$ cat src/rtl/lsu_mem_ctrl.sv
// lsu_mem_ctrl - load/store unit for the memory stage.
//
// Takes one load/store command at a time from the core over a valid/ready
// handshake. It issues word-aligned memory beats with byte enables and
// lane-shifted write data. Loads return the addressed byte, halfword or word,
// sign- or zero-extended according to funct3.
//
// Build option: LSU_MISALIGN_EN
//   defined   - an access that crosses a word boundary is split into two beats
//   undefined - an access that is not naturally aligned is answered with
//               rsp_err and makes no memory access
//
// Ports
//   clk, rst_n                          clock, asynchronous active-low reset
//   req_valid/req_ready                 command handshake (ready only in IDLE)
//   req_we, req_funct3                  store flag and RV32I access size/sign
//   req_addr, req_wdata                 byte address, right-aligned store data
//   rsp_valid, rsp_rdata, rsp_err       one-cycle completion, load data, error
//   mem_req, mem_we, mem_addr           memory beat request (word aligned)
//   mem_be, mem_wdata                   byte enables, lane-shifted write data
//   mem_ack, mem_rdata                  beat accepted, read word in ack cycle
module lsu_mem_ctrl #(
  parameter int ADDR_WIDTH = 32,
  parameter int DATA_WIDTH = 32
) (
  input  logic                  clk,
  input  logic                  rst_n,
  input  logic                  req_valid,
  output logic                  req_ready,
  input  logic                  req_we,
  input  logic [2:0]            req_funct3,
  input  logic [ADDR_WIDTH-1:0] req_addr,
  input  logic [DATA_WIDTH-1:0] req_wdata,
  output logic                  rsp_valid,
  output logic [DATA_WIDTH-1:0] rsp_rdata,
  output logic                  rsp_err,
  output logic                  mem_req,
  output logic                  mem_we,
  output logic [ADDR_WIDTH-1:0] mem_addr,
  output logic [3:0]            mem_be,
  output logic [DATA_WIDTH-1:0] mem_wdata,
  input  logic                  mem_ack,
  input  logic [DATA_WIDTH-1:0] mem_rdata
);

`ifdef LSU_MISALIGN_EN
  localparam bit SPLIT_EN = 1'b1;
`else
  localparam bit SPLIT_EN = 1'b0;
`endif

  typedef enum logic [1:0] {IDLE, ACC0, ACC1, RESP} state_t;

  state_t                  state, state_nxt;
  logic                    we_q;
  logic [2:0]              f3_q;
  logic [ADDR_WIDTH-1:0]   addr_q;
  logic [DATA_WIDTH-1:0]   wdata_q;
  logic                    err_q;
  logic [DATA_WIDTH-1:0]   lo_q, hi_q;

  // Legal funct3 for the direction; with splitting disabled, any access that
  // is not naturally aligned is also rejected.
  function automatic logic cmd_legal(input logic we, input logic [2:0] f3,
                                     input logic [1:0] off);
    logic ok;
    logic misalign;
    case (f3)
      3'b000, 3'b001, 3'b010: ok = 1'b1;
      3'b100, 3'b101:         ok = !we;
      default:                ok = 1'b0;
    endcase
    misalign = ((f3[1:0] == 2'b01) && off[0]) ||
               ((f3[1:0] == 2'b10) && (off != 2'b00));
    return ok && (SPLIT_EN || !misalign);
  endfunction

  function automatic logic [31:0] load_ext(input logic [2:0] f3,
                                           input logic [31:0] w);
    logic [31:0] r;
    case (f3)
      3'b000:  r = {{24{w[7]}}, w[7:0]};
      3'b001:  r = {{16{w[15]}}, w[15:0]};
      3'b010:  r = w;
      3'b100:  r = {24'b0, w[7:0]};
      3'b101:  r = {16'b0, w[15:0]};
      default: r = 32'b0;
    endcase
    return r;
  endfunction

  logic                    req_legal;
  logic [1:0]              off;
  logic [4:0]              sh;
  logic [3:0]              size_mask;
  logic [7:0]              ben;
  logic [2*DATA_WIDTH-1:0] wide_w;
  logic [DATA_WIDTH-1:0]   load_word;
  logic [ADDR_WIDTH-1:0]   base_addr, next_addr;

  assign req_legal = cmd_legal(req_we, req_funct3, req_addr[1:0]);
  assign off       = addr_q[1:0];
  assign sh        = {off, 3'b000};

  always_comb begin
    case (f3_q[1:0])
      2'b00:   size_mask = 4'b0001;
      2'b01:   size_mask = 4'b0011;
      default: size_mask = 4'b1111;
    endcase
  end

  // Enables and data span two words; the upper half belongs to the second beat.
  assign ben       = {4'b0000, size_mask} << off;
  assign wide_w    = {{DATA_WIDTH{1'b0}}, wdata_q} << sh;
  assign load_word = DATA_WIDTH'({hi_q, lo_q} >> sh);
  assign base_addr = {addr_q[ADDR_WIDTH-1:2], 2'b00};
  assign next_addr = base_addr + ADDR_WIDTH'(4);

  // Stage boundary: command latch, beat read buffers and FSM state.
  always_ff @(posedge clk or negedge rst_n) begin
    if (!rst_n) begin
      state   <= IDLE;
      we_q    <= 1'b0;
      f3_q    <= 3'b000;
      addr_q  <= '0;
      wdata_q <= '0;
      err_q   <= 1'b0;
      lo_q    <= '0;
      hi_q    <= '0;
    end else begin
      state <= state_nxt;
      if (state == IDLE && req_valid) begin
        we_q    <= req_we;
        f3_q    <= req_funct3;
        addr_q  <= req_addr;
        wdata_q <= req_wdata;
        err_q   <= !req_legal;
        lo_q    <= '0;
        hi_q    <= '0;
      end
      if (state == ACC0 && mem_ack) lo_q <= mem_rdata;
      if (state == ACC1 && mem_ack) hi_q <= mem_rdata;
    end
  end

  always_comb begin
    state_nxt = state;
    req_ready = 1'b0;
    rsp_valid = 1'b0;
    rsp_rdata = '0;
    rsp_err   = 1'b0;
    mem_req   = 1'b0;
    mem_we    = 1'b0;
    mem_addr  = '0;
    mem_be    = 4'b0000;
    mem_wdata = '0;
    case (state)
      IDLE: begin
        req_ready = 1'b1;
        if (req_valid) state_nxt = req_legal ? ACC0 : RESP;
      end
      ACC0: begin
        mem_req   = 1'b1;
        mem_we    = we_q;
        mem_addr  = base_addr;
        mem_be    = ben[3:0];
        mem_wdata = wide_w[DATA_WIDTH-1:0];
        if (mem_ack) state_nxt = (ben[7:4] != 4'b0000) ? ACC1 : RESP;
      end
      ACC1: begin
        mem_req   = 1'b1;
        mem_we    = we_q;
        mem_addr  = next_addr;
        mem_be    = ben[7:4];
        mem_wdata = wide_w[2*DATA_WIDTH-1:DATA_WIDTH];
        if (mem_ack) state_nxt = RESP;
      end
      RESP: begin
        rsp_valid = 1'b1;
        rsp_err   = err_q;
        if (!we_q && !err_q) rsp_rdata = load_ext(f3_q, load_word);
        state_nxt = IDLE;
      end
      default: state_nxt = IDLE;
    endcase
  end

endmodule

$ cat config.mk
export PLATFORM = asap7
export DESIGN_NAME = lsu_mem_ctrl
export DESIGN_NICKNAME = d
export VERILOG_FILES = /design/src/rtl/lsu_mem_ctrl.sv
export SDC_FILE = /design/constraint.sdc
export NUM_CORES = 1
export LEC_CHECK = 0
export ABC_CLOCK_PERIOD_IN_PS = 235
export BUFFER_PORTS_ARGS = -buffer_cell BUFx2_ASAP7_75t_R
export CAP_MARGIN = 20
export CORE_UTILIZATION = 46
export CORNER = BC
export CTS_CLUSTER_SIZE = 12
export DETAILED_ROUTE_END_ITERATION = 12
export GPL_ROUTABILITY_DRIVEN = 0
export PLACE_DENSITY_LB_ADDON = 0.1
export SKIP_LAST_GASP = 1
export SLEW_MARGIN = 25
export SYNTH_ARGS = -nofsm -noshare
export SYNTH_HDL_FRONTEND = slang
export SYNTH_SLANG_ARGS = --single-unit
$ cat constraint.sdc
# times in ps, capacitances in fF
create_clock -name clk -period 235 [get_ports clk]
set_clock_uncertainty 5 [all_clocks]
set_input_delay 0 -clock clk [delete_from_list [all_inputs] [get_ports clk]]
set_output_delay 0 -clock clk [all_outputs]
set_load 0.5 [all_outputs]
# == Yosys cells after proc, flatten, opt, wreduce, memory -nomap -nowiden ==
# Cells that the tools add are included.
# totals
ff_bits,135
inputBits,104
output_inout_bits,105
elab_cells,76
# op_classes
n_addsub,1
eq_ne,17
shift,3
muxes,22
n_reduce_logical,25
# ops
op,count
32-bit 2-to-1 mux,5
32-bit case mux with 5 select lines,1
32-bit case mux with 2 select lines,2
32-bit by 5-bit left shift with 64-bit output,1
64-bit by 5-bit right shift with 32-bit output,1
"32-bit by 3-bit adder with 32-bit output, second input constant",1
4-bit case mux with 2 select lines,2
"3-bit equality test, second input constant",4
2-bit 2-to-1 mux,4
2-bit case mux with 4 select lines,1
4-bit by 2-bit left shift with 8-bit output,1
1-bit logical AND,7
"2-bit by 1-bit equality test with 1-bit output, second input constant",3
"2-bit equality test, second input constant",3
"3-bit by 1-bit equality test with 1-bit output, second input constant",2
"3-bit by 2-bit equality test with 1-bit output, second input constant",2
3-bit zero test,2
1-bit 2-to-1 mux,6
"2-bit inequality test, second input constant",3
2-bit nonzero test,3
1-bit zero test,5
2-bit zero test,2
4-bit nonzero test,1
2-bit OR reduction,2
other kinds (4),4

# == Longest topological paths before layout ==
# Gate-level depths: netlist (run 1).
# logic_depth
word_depth,8
mapped_depth,8
ltp_nobuf,5

# == Worst setup path after synthesis (run 1) ==
# Ideal clock, no wire load.
# synth_timing
kind,reg-to-output
from,reg addr_q[6]
to,out mem_addr[28]
t_arrival_ps,195.2
required_time_ps,230.0
path_slack_ps,34.8
path_stages_with_launch,6
path_buffers,1
path_cell_list,DFFASRHQNx1 OR5x1 OR4x1 BUFx6f OR3x1 OA211x2
# synth_between
elab_chain_cells,2
# synth_lines
element,line,text
from (decl),57,logic [ADDR_WIDTH-1:0] addr_q;
from (signal assigned),136,addr_q <= req_addr;
32-bit by 3-bit adder with 32-bit output,118,assign next_addr = base_addr + ADDR_WIDTH'(4);
32-bit case mux with 2 select lines,158,case (state)
to (decl),39,"output logic [ADDR_WIDTH-1:0] mem_addr,"
# Every way passes these cells.

# == Worst setup path in the final report (run 1) ==
# layout_timing
from,reg addr_q[11]
to,out mem_addr[21]
# The elaborated chain is that of the path after synthesis.

==> results of run 1 <==
==> metrics by stage <==
step                      cells  area, um2  setup WS (ps)   util
after floorplan            1047        129           34.8      -
after global placement     1334        146           18.6  0.552
after detailed placement   1334        146           14.2  0.552
after CTS                  1707        182          -30.3  0.685
after global routing       1997        205          -39.6  0.773
final                      1997        205          -35.2  0.773
==> flip-flops by register name (all words and copies together) (netlist names) <==
name	cells
addr_q	32
f3_q	3
state	2
hi_q	24
lo_q	32
err_q	1
wdata_q	32
we_q	1
==> cells by family after synthesis <==
| logic type | synth area share |
|---|---|
| XOR/XNOR | 0.00647 |
| AND/OR/NAND/NOR | 0.184 |
| other | 0.000706 |
| flip-flops | 0.389 |
| AO/OA/AOI/OAI | 0.333 |
| buffers and inverters | 0.0871 |
==> final cells by class <==
| class | count | area (um2) | share of cell area |
|---|---|---|---|
| clock inverters | 12 | 1.06 | 0.00519 |
| inverters | 90 | 4.08 | 0.0199 |
| well taps | 120 | 3.50 | 0.0171 |
| multi-input cells | 614 | 67.1 | 0.327 |
| flip-flops and latches | 127 | 48.1 | 0.235 |
| repair inverters | 1 | 0.0729 | 0.000356 |
| tie cells | 129 | 5.64 | 0.0275 |
| repair buffers | 884 | 71.8 | 0.350 |
| clock buffers | 20 | 3.69 | 0.0180 |
==> worst register-to-register path: cells and delay by family (launching register included) <==
| kind | cells | stage delay [ps] |
|---|---|---|
| buf+inv | 4 | 76 |
| compound gates | 2 | 59 |
| flops | 1 | 46 |
| simple gates | 1 | 28 |
==> metal layers <==
layer  wire (um)  GRT usage  up-vias
M4           539     0.0364      163
M6             0          0        0
M2          1280      0.281     7278
M7             0          0        -
M3          2160      0.269     1149
M1             -          -     5080
M5           154     0.0362        0
==> power groups by stage <==
stage | combinational [mW] | sequential, mW | clock [mW]
global placement | 3.42 | 1.65 | 0
global route | 5.09 | 1.67 | 0.878
CTS | 4.43 | 1.64 | 0.848
detailed placement | 3.44 | 1.65 | 0
floorplan | 2.70 | 1.65 | 0
finish | 4.92 | 1.65 | 0.847
==> worst min-delay path by stage <==
stage                  start         end  slack [ps]  cells after the start
2_1_floorplan          rst_n   addr_q[0]         -22                      0
3_3_place_gp           rst_n  addr_q[24]           4                      1
3_5_place_dp           rst_n  addr_q[24]           4                      1
4_1_cts        mem_rdata[29]    lo_q[29]         -52                      2
5_1_grt              mem_ack    hi_q[21]         0.7                      5
6_report               rst_n  addr_q[24]           2                      6
==> cells in the final DEF (no fill, tap or decap), drive strengths merged <==
cell       count
AO21          78
OAI22          8
AND3          27
OA21          60
AOI21         20
XNOR2          1
AO22          10
OR2            8
OR5            4
INV          103
AO32          67
TIEHI        127
DFFASRHQN    127
OR3           20
AND2          22
XOR2           4
AND4           1
NOR3           6
AOI221         2
OA22           8
OR4           16
AO31           1
AO221          8
OA211         67
NAND2         64
NOR2          82
OA31          16
OA222          1
AOI211         3
TIELO          2
AND5           1
BUF          904
OAI21          9
==> timing repair <==
action,in CTS,in global routing
setup endpoints to repair,99,98
hold buffers,285,269
setup buffers,37,18
endpoints found under the hold margin,254,113
gates cloned,19,6
gates resized for setup,155,73
pin swaps,55,64
==> qor.txt, run 1 <==
Overall Power = 7.41 mW
Worst Path Buf+Inv = 2
Vias/cell = 6.85
Min-Delay Path Class = in2async
Synth Flop Type = DFFASRHQNx1
final hold vios = 0
worst-path fanout max = 6
Worst setup EP type = output port
vias in the first global route = 11.2k
detailed placement HPWL = 2290 um
final hold slack = 2.09 ps
Ant. Diodes = 0
slowest stage delay, CP = 45 ps
synth top area cells = DFFASRHQNx1 39%, AO32x1 6.3%, OA211x2 6.3%, NOR2x1 5.8%, AO21x1 5.5%
leading cell types by count after synthesis = 127 x DFFASRHQNx1, 90 x INVx1, 84 x BUFx2
Via Count = 13.7k
most used cell, CP = BUFx3
Avg WL per Cell = 2.07 um
clk sinks = 127
CP cell instances = OR5x1 -> OR4x2 -> OR3x1 -> BUFx3 -> AOI211x1 -> BUFx3
root buf cell = BUFx4
combinational power share = 0.663
clk buf depth = 2
critical path's slowest cell = DFFASRHQNx1
Antenna Violating Nets Remaining = 0
area of the core = 265 um2
final setup vio count = 81
Sequential Power Share = 0.223
Setup crit end = mem_addr[21]
Yosys top cell by area = DFFASRHQNx1
post-route setup TNS = -1127 ps
unrepaired setup endpoints after global routing = true
htree depth = 4
I/O pin cnt = 209
Layout fillers = 1,252
Worst EP required = 230 ps
CP Class = reg2out
CTS tree = built
grt ovf = 0
largest net degree at the start of global routing = 57
status = complete, but fails checks
CP Launch Type = flip-flop
cell area after synthesis = 124 um2
Max VDD drop = 13,700 uV
Post-route DRC = 0
Final Critical Period = 270 ps
area of the die = 339 um2
GRT Resource Usage Total = 0.128
reg-to-reg startpoint = state[1]
Max Cap Viol = 0
yosys warns = 1
post-synth top area share = 0.389
Distinct cells, synth = 36
post-synthesis sequential area ratio = 0.389
Mapped Cells = 920
post-synthesis async set-or-reset flop share = 1.00
fin nets = 1,968
RR Endpoint = hi_q[10]
initial core utilization = 0.467
Reg clk slew, reported paths = 15 ps
Worst path depth = 6
FF+latch count, synth = 127
DR pass1 iterations = 4
Num CTS Buffers = 17
IO Port Bufs = 206
Core Rows = 60
switching power = 2.92 mW
Routed WL = 4140 um
Pint = 4.50 mW
normalized max-slew margin = 0.667
power per cell area = 36,200 nW/um2
violated checks = negative setup slack
power share of the clock group = 0.114
die span in y = 18.4 um
delay-heaviest family, CP = simple AND/OR/NAND/NOR gates
R2R setup slack = 7 ps
Clock Latency Late Sink = 61 ps
final-report max-slew violation count = 0
Slew @ Worst Pin = 106 ps
die extent in x = 18.4 um
Synth Area per Inst = 0.135 um2
Sw Share = 0.393
most common cell in the netlist = DFFASRHQNx1
LEAKAGE = 116 nW
WP data arrival = 265 ps
reg2reg path depth = 7
layout cell share with drive strength beyond 1 = 0.608
Worst setup startpoint = addr_q[11]
setup ws final = -35.2 ps
Fmax = 3.70 GHz
Starting DRT DRC Count = 345
P&R area growth vs syn = 65.4%
first-pass GRT wire length = 5640 um
fin crit share = 1.15
No activity file was read; power rests on OpenSTA's default activity.
==> run 2: changes to the inputs <==
- BUFFER_PORTS_ARGS: -buffer_cell BUFx2_ASAP7_75t_R -> -buffer_cell BUFx4_ASAP7_75t_R
==> run 2 against run 1 <==
  * The flow still finishes with violations (negative setup slack)
  * Largest cell class unchanged
  * Total power grew 1.6%
  * Via count shrank 2.9%
  * Cell count shrank 2.4%
==> qor.txt, run 2 (same netlist as run 1, synthesis figures left out) <==
status = complete, but fails checks
violated checks = negative setup slack
die extent in x = 18.4 um
I/O pin cnt = 209
normalized max-slew margin = 0.411
Avg WL per Cell = 2.09 um
first-pass GRT wire length = 5700 um
fin nets = 1,921
final-report max-slew violation count = 0
fin crit share = 1.13
area of the die = 339 um2
Via Count = 13.3k
Worst setup startpoint = addr_q[13]
clk sinks = 127
final hold vios = 0
layout cell share with drive strength beyond 1 = 0.601
setup ws final = -31.5 ps
P&R area growth vs syn = 68.6%
clk buf depth = 2
critical path's slowest cell = OR5x1
initial core utilization = 0.467
Fmax = 3.75 GHz
IO Port Bufs = 206
Worst setup EP type = output port
root buf cell = BUFx4
M2 Wirelength = 1230 um
Slew @ Worst Pin = 189 ps
CP Launch Type = flip-flop
Core Rows = 60
Num CTS Buffers = 17
Max VDD drop = 15,300 uV
Post-route DRC = 0
WP data arrival = 261 ps
delay-heaviest family, CP = simple AND/OR/NAND/NOR gates
Max Cap Viol = 0
M3 WL = 2150 um
Layout fillers = 1,214
Antenna Violating Nets Remaining = 0
Worst Path Buf+Inv = 2
DR pass1 iterations = 4
LEAKAGE = 123 nW
die span in y = 18.4 um
Worst EP required = 230 ps
CP cell instances = OR5x1 -> OR4x2 -> BUFx3 -> NOR3x1 -> OA222x2 -> BUFx6f
htree depth = 4
commonest non-fill, non-tap cell in the layout = BUFx2
slowest stage delay, CP = 44 ps
Final Critical Period = 266 ps
Min-Delay Path Class = in2reg
reg-to-reg startpoint = state[0]
detailed placement HPWL = 2300 um
reg2reg path depth = 7
CP Class = reg2out
Worst path depth = 6
Reg clk slew, reported paths = 12 ps
worst-path fanout max = 5
area of the multi-input gates = 67.4 um2
Starting DRT DRC Count = 275
register area = 48.1 um2
M4 wire length = 548 um
final hold slack = 1.27 ps
power per cell area = 36,100 nW/um2
unrepaired setup endpoints after global routing = true
Clock Latency Late Sink = 62 ps
RR Endpoint = wdata_q[15]
Largest regs = addr_q (32), lo_q (32), wdata_q (32)
grt ovf = 0
most frequent cells in the layout = 514 x BUFx2, 127 x DFFASRHQNx1, 127 x TIEHIx1, 119 x BUFx4, 84 x INVx1
Ant. Diodes = 0
area of the core = 265 um2
CTS tree = built
Setup crit end = mem_addr[27]
Routed WL = 4080 um
largest net degree at the start of global routing = 75
Vias/cell = 6.81
final setup vio count = 102
R2R setup slack = -29 ps
vias in the first global route = 11.3k
GRT Resource Usage Total = 0.129
post-route setup TNS = -1550 ps
## run 2: cell count changes in the layout (fill, tap and decap cells not counted), sizes merged
cell / delta
BUF: -47
AND3: +1
INV: -1
## run 2: stage by stage
stage / worst slack (ps) / util / cells / cell area, um2 / total power [mW]
floorplan: 34.8 / - / 1047 / 129 / 4.35
global placement: 20.2 / 0.575 / 1335 / 152 / 5.29
detailed placement: 19.8 / 0.575 / 1335 / 152 / 5.31
CTS: -38.0 / 0.711 / 1707 / 188 / 7.13
global route: -37.6 / 0.788 / 1950 / 209 / 7.76
finish: -31.5 / 0.788 / 1950 / 209 / 7.53
## run 2: worst reg2reg max path, stage delays in order (launching register included)
cell,delay (ps)
DFFASRHQNx1,46
BUFx6f,19
BUFx4f,18
AND3x4,26
BUFx8,26
NOR2x1,79
AO21x1,17
BUFx2,14
## run 2: final cells by class
class                   instances  area share
well taps                     120      0.0168
multi-input cells             615       0.323
repair buffers                837       0.360
tie cells                     129      0.0270
inverters                      90      0.0198
clock inverters                12     0.00482
clock buffers                  20      0.0181
flip-flops and latches        127       0.230
## run 2: power breakdown
group / switching, mW / leakage [nW] / total [mW] / internal (mW)
clock network: 0.376 / 4.29 / 0.851 / 0.475
logic: 2.19 / 104 / 5.04 / 2.85
registers: 0.352 / 14.3 / 1.64 / 1.29
total: 2.92 / 123 / 7.53 / 4.61
## run 2: routing by layer
metal  GRT usage  share of wire
M5        0.0340          0.035
M2         0.278           0.30
M6             0              0
M7             0              0
M4        0.0433           0.13
M3         0.276           0.53
## run 2: repair_timing
item / CTS / global route
gates resized for setup: 183 / 89
gates cloned: 17 / 7
hold buffers: 285 / 225
setup buffers: 38 / 15
setup endpoints to repair: 97 / 125
pin swaps: 84 / 88
hold endpoints to repair: 254 / 110
## run 2: worst min-delay path by stage
stage | cells past startpoint | from | slack [ps] | endpoint
floorplan | 0 | rst_n | -22 | addr_q[0]
global placement | 1 | rst_n | 4 | addr_q[24]
detailed placement | 1 | rst_n | 4 | addr_q[24]
CTS | 2 | mem_rdata[1] | -46 | lo_q[1]
global route | 6 | mem_rdata[26] | 0.008 | lo_q[26]
finish | 6 | mem_rdata[26] | 1 | lo_q[26]
==> run 3: changes to the inputs <==
- REMOVE_ABC_BUFFERS: unset -> 1
==> run 3 against run 2 <==
  * The run still ends with negative setup slack unresolved
  * Cell count up 0.56%
  * Non-clock buffer count up 12
  * Cell area up 2.1%
  * Routed wire length up 5.5%
==> qor.txt, run 3 (same netlist as run 1, synthesis figures left out) <==
area of the multi-input gates = 68.0 um2
final-report max-slew violation count = 0
final hold slack = 2.31 ps
Routed WL = 4300 um
CTS tree = built
Avg WL per Cell = 2.19 um
initial core utilization = 0.467
area of the core = 265 um2
vias in the first global route = 11.5k
Setup WS pre-CTS = 25.2 ps
register area = 48.1 um2
Largest regs = addr_q (32), lo_q (32), wdata_q (32)
delay-heaviest family, CP = buffers and inverters
Ant. Diodes = 0
fin nets = 1,932
clk buf depth = 2
CP Launch Type = flip-flop
setup ws final = -32.1 ps
LEAKAGE = 128 nW
htree depth = 4
IO Port Bufs = 206
Reg clk slew, reported paths = 12 ps
reg2reg path depth = 8
root buf cell = BUFx4
clk sinks = 127
Core Rows = 60
Post-Layout Inst Area = 213 um2
area of the die = 339 um2
Max Cap Viol = 0
Final Critical Period = 267 ps
detailed placement HPWL = 2180 um
Worst path depth = 8
Starting DRT DRC Count = 352
reg-to-reg startpoint = state[0]
Post-route DRC = 0
die extent in x = 18.4 um
fin crit share = 1.14
die span in y = 18.4 um
CP Class = reg2reg
RR Endpoint = wdata_q[15]
Antenna Violating Nets Remaining = 0
layout cell share with drive strength beyond 1 = 0.608
I/O pin cnt = 209
DR pass1 iterations = 6
Layout fillers = 1,129
grt ovf = 0
CP cell instances = BUFx6f -> BUFx3 -> BUFx6f -> AND3x4 -> BUFx10 -> NOR2x1 -> AO21x1 -> BUFx2
Slew @ Worst Pin = 178 ps
Clock Latency Late Sink = 61 ps
GRT Resource Usage Total = 0.132
power per cell area = 37,300 nW/um2
P&R area growth vs syn = 72.1%
Fmax = 3.74 GHz
Worst Path Buf+Inv = 5
Min-Delay Path Class = in2reg
normalized max-slew margin = 0.443
Worst setup EP type = flip-flop
slowest stage delay, CP = 49 ps
R2R setup slack = -32 ps
Max VDD drop = 17,500 uV
status = complete, but fails checks
most frequent cells in the layout = 504 x BUFx2, 127 x DFFASRHQNx1, 127 x TIEHIx1, 121 x BUFx4, 87 x INVx1
Worst setup startpoint = state[0]
DP Area = 152 um2
final hold vios = 0
Setup crit end = wdata_q[15]
WP data arrival = 309 ps
commonest non-fill, non-tap cell in the layout = BUFx2
most used cell, CP = BUFx6f
Via Count = 13.6k
unrepaired setup endpoints after global routing = true
first-pass GRT wire length = 5800 um
worst-path fanout max = 65
Num CTS Buffers = 17
Worst EP required = 277 ps
violated checks = negative setup slack
largest net degree at the start of global routing = 66
final setup vio count = 98
Vias/cell = 6.93
critical path's slowest cell = DFFASRHQNx1
## run 3: power breakdown
group | internal (mW) | total [mW] | switching (mW)
Clock | 0.546 | 0.921 | 0.375
Sequential | 1.29 | 1.66 | 0.371
Combinational | 3.07 | 5.37 | 2.30
## run 3: through the flow
stage                     TNS, ps  power [mW]  cells  utilization
final                       -1435        7.95   1961        0.804
after global routing        -1867        8.16   1961        0.804
after CTS                   -1271        7.54   1727        0.732
after detailed placement        0        5.30   1335        0.575
after global placement          0        5.28   1335        0.575
after floorplan            -55011        4.27    957            -
## run 3: worst min-delay path by stage
stage | endpoint | slack [ps] | depth (start not counted) | start
6_report | lo_q[5] | 2 | 6 | mem_rdata[5]
5_1_grt | lo_q[5] | 0.1 | 6 | mem_rdata[5]
4_1_cts | hi_q[22] | -47 | 2 | mem_rdata[22]
3_5_place_dp | lo_q[3] | 9 | 1 | rst_n
3_3_place_gp | lo_q[3] | 10 | 1 | rst_n
2_1_floorplan | addr_q[0] | -22 | 0 | rst_n
## run 3: metal layers
| layer | GRT usage | wire [um] |
|---|---|---|
| M7 | 0 | 0 |
| M3 | 0.287 | 2310 |
| M2 | 0.284 | 1280 |
| M5 | 0.0330 | 166 |
| M4 | 0.0391 | 540 |
| M6 | 0 | 1 |
## run 3: area by class of cell
type                       instances  share of cell area
multi-input combinational        613               0.319
clock buffer                      23              0.0208
sequential                       127               0.226
timing repair inverter             1            0.000205
inverter                          90              0.0192
timing repair buffer             849               0.367
tie                              129              0.0265
tap                              120              0.0164
clock inverter                     9             0.00492
## run 3: worst register-to-register path: stages, from the launching register on
cell	delay, ps
DFFASRHQNx1	49
BUFx6f	19
BUFx3	14
BUFx6f	15
AND3x4	24
BUFx10	22
NOR2x1	75
AO21x1	15
BUFx2	13
## run 3: timing repair
item                                    in CTS  in global routing
endpoints found under the setup margin      98                120
hold buffers                               290                212
gates resized for setup                    254                 68
pin swaps                                  119                 61
setup buffers                               52                 22
hold endpoints to repair                   254                116
gates cloned                                19                  8
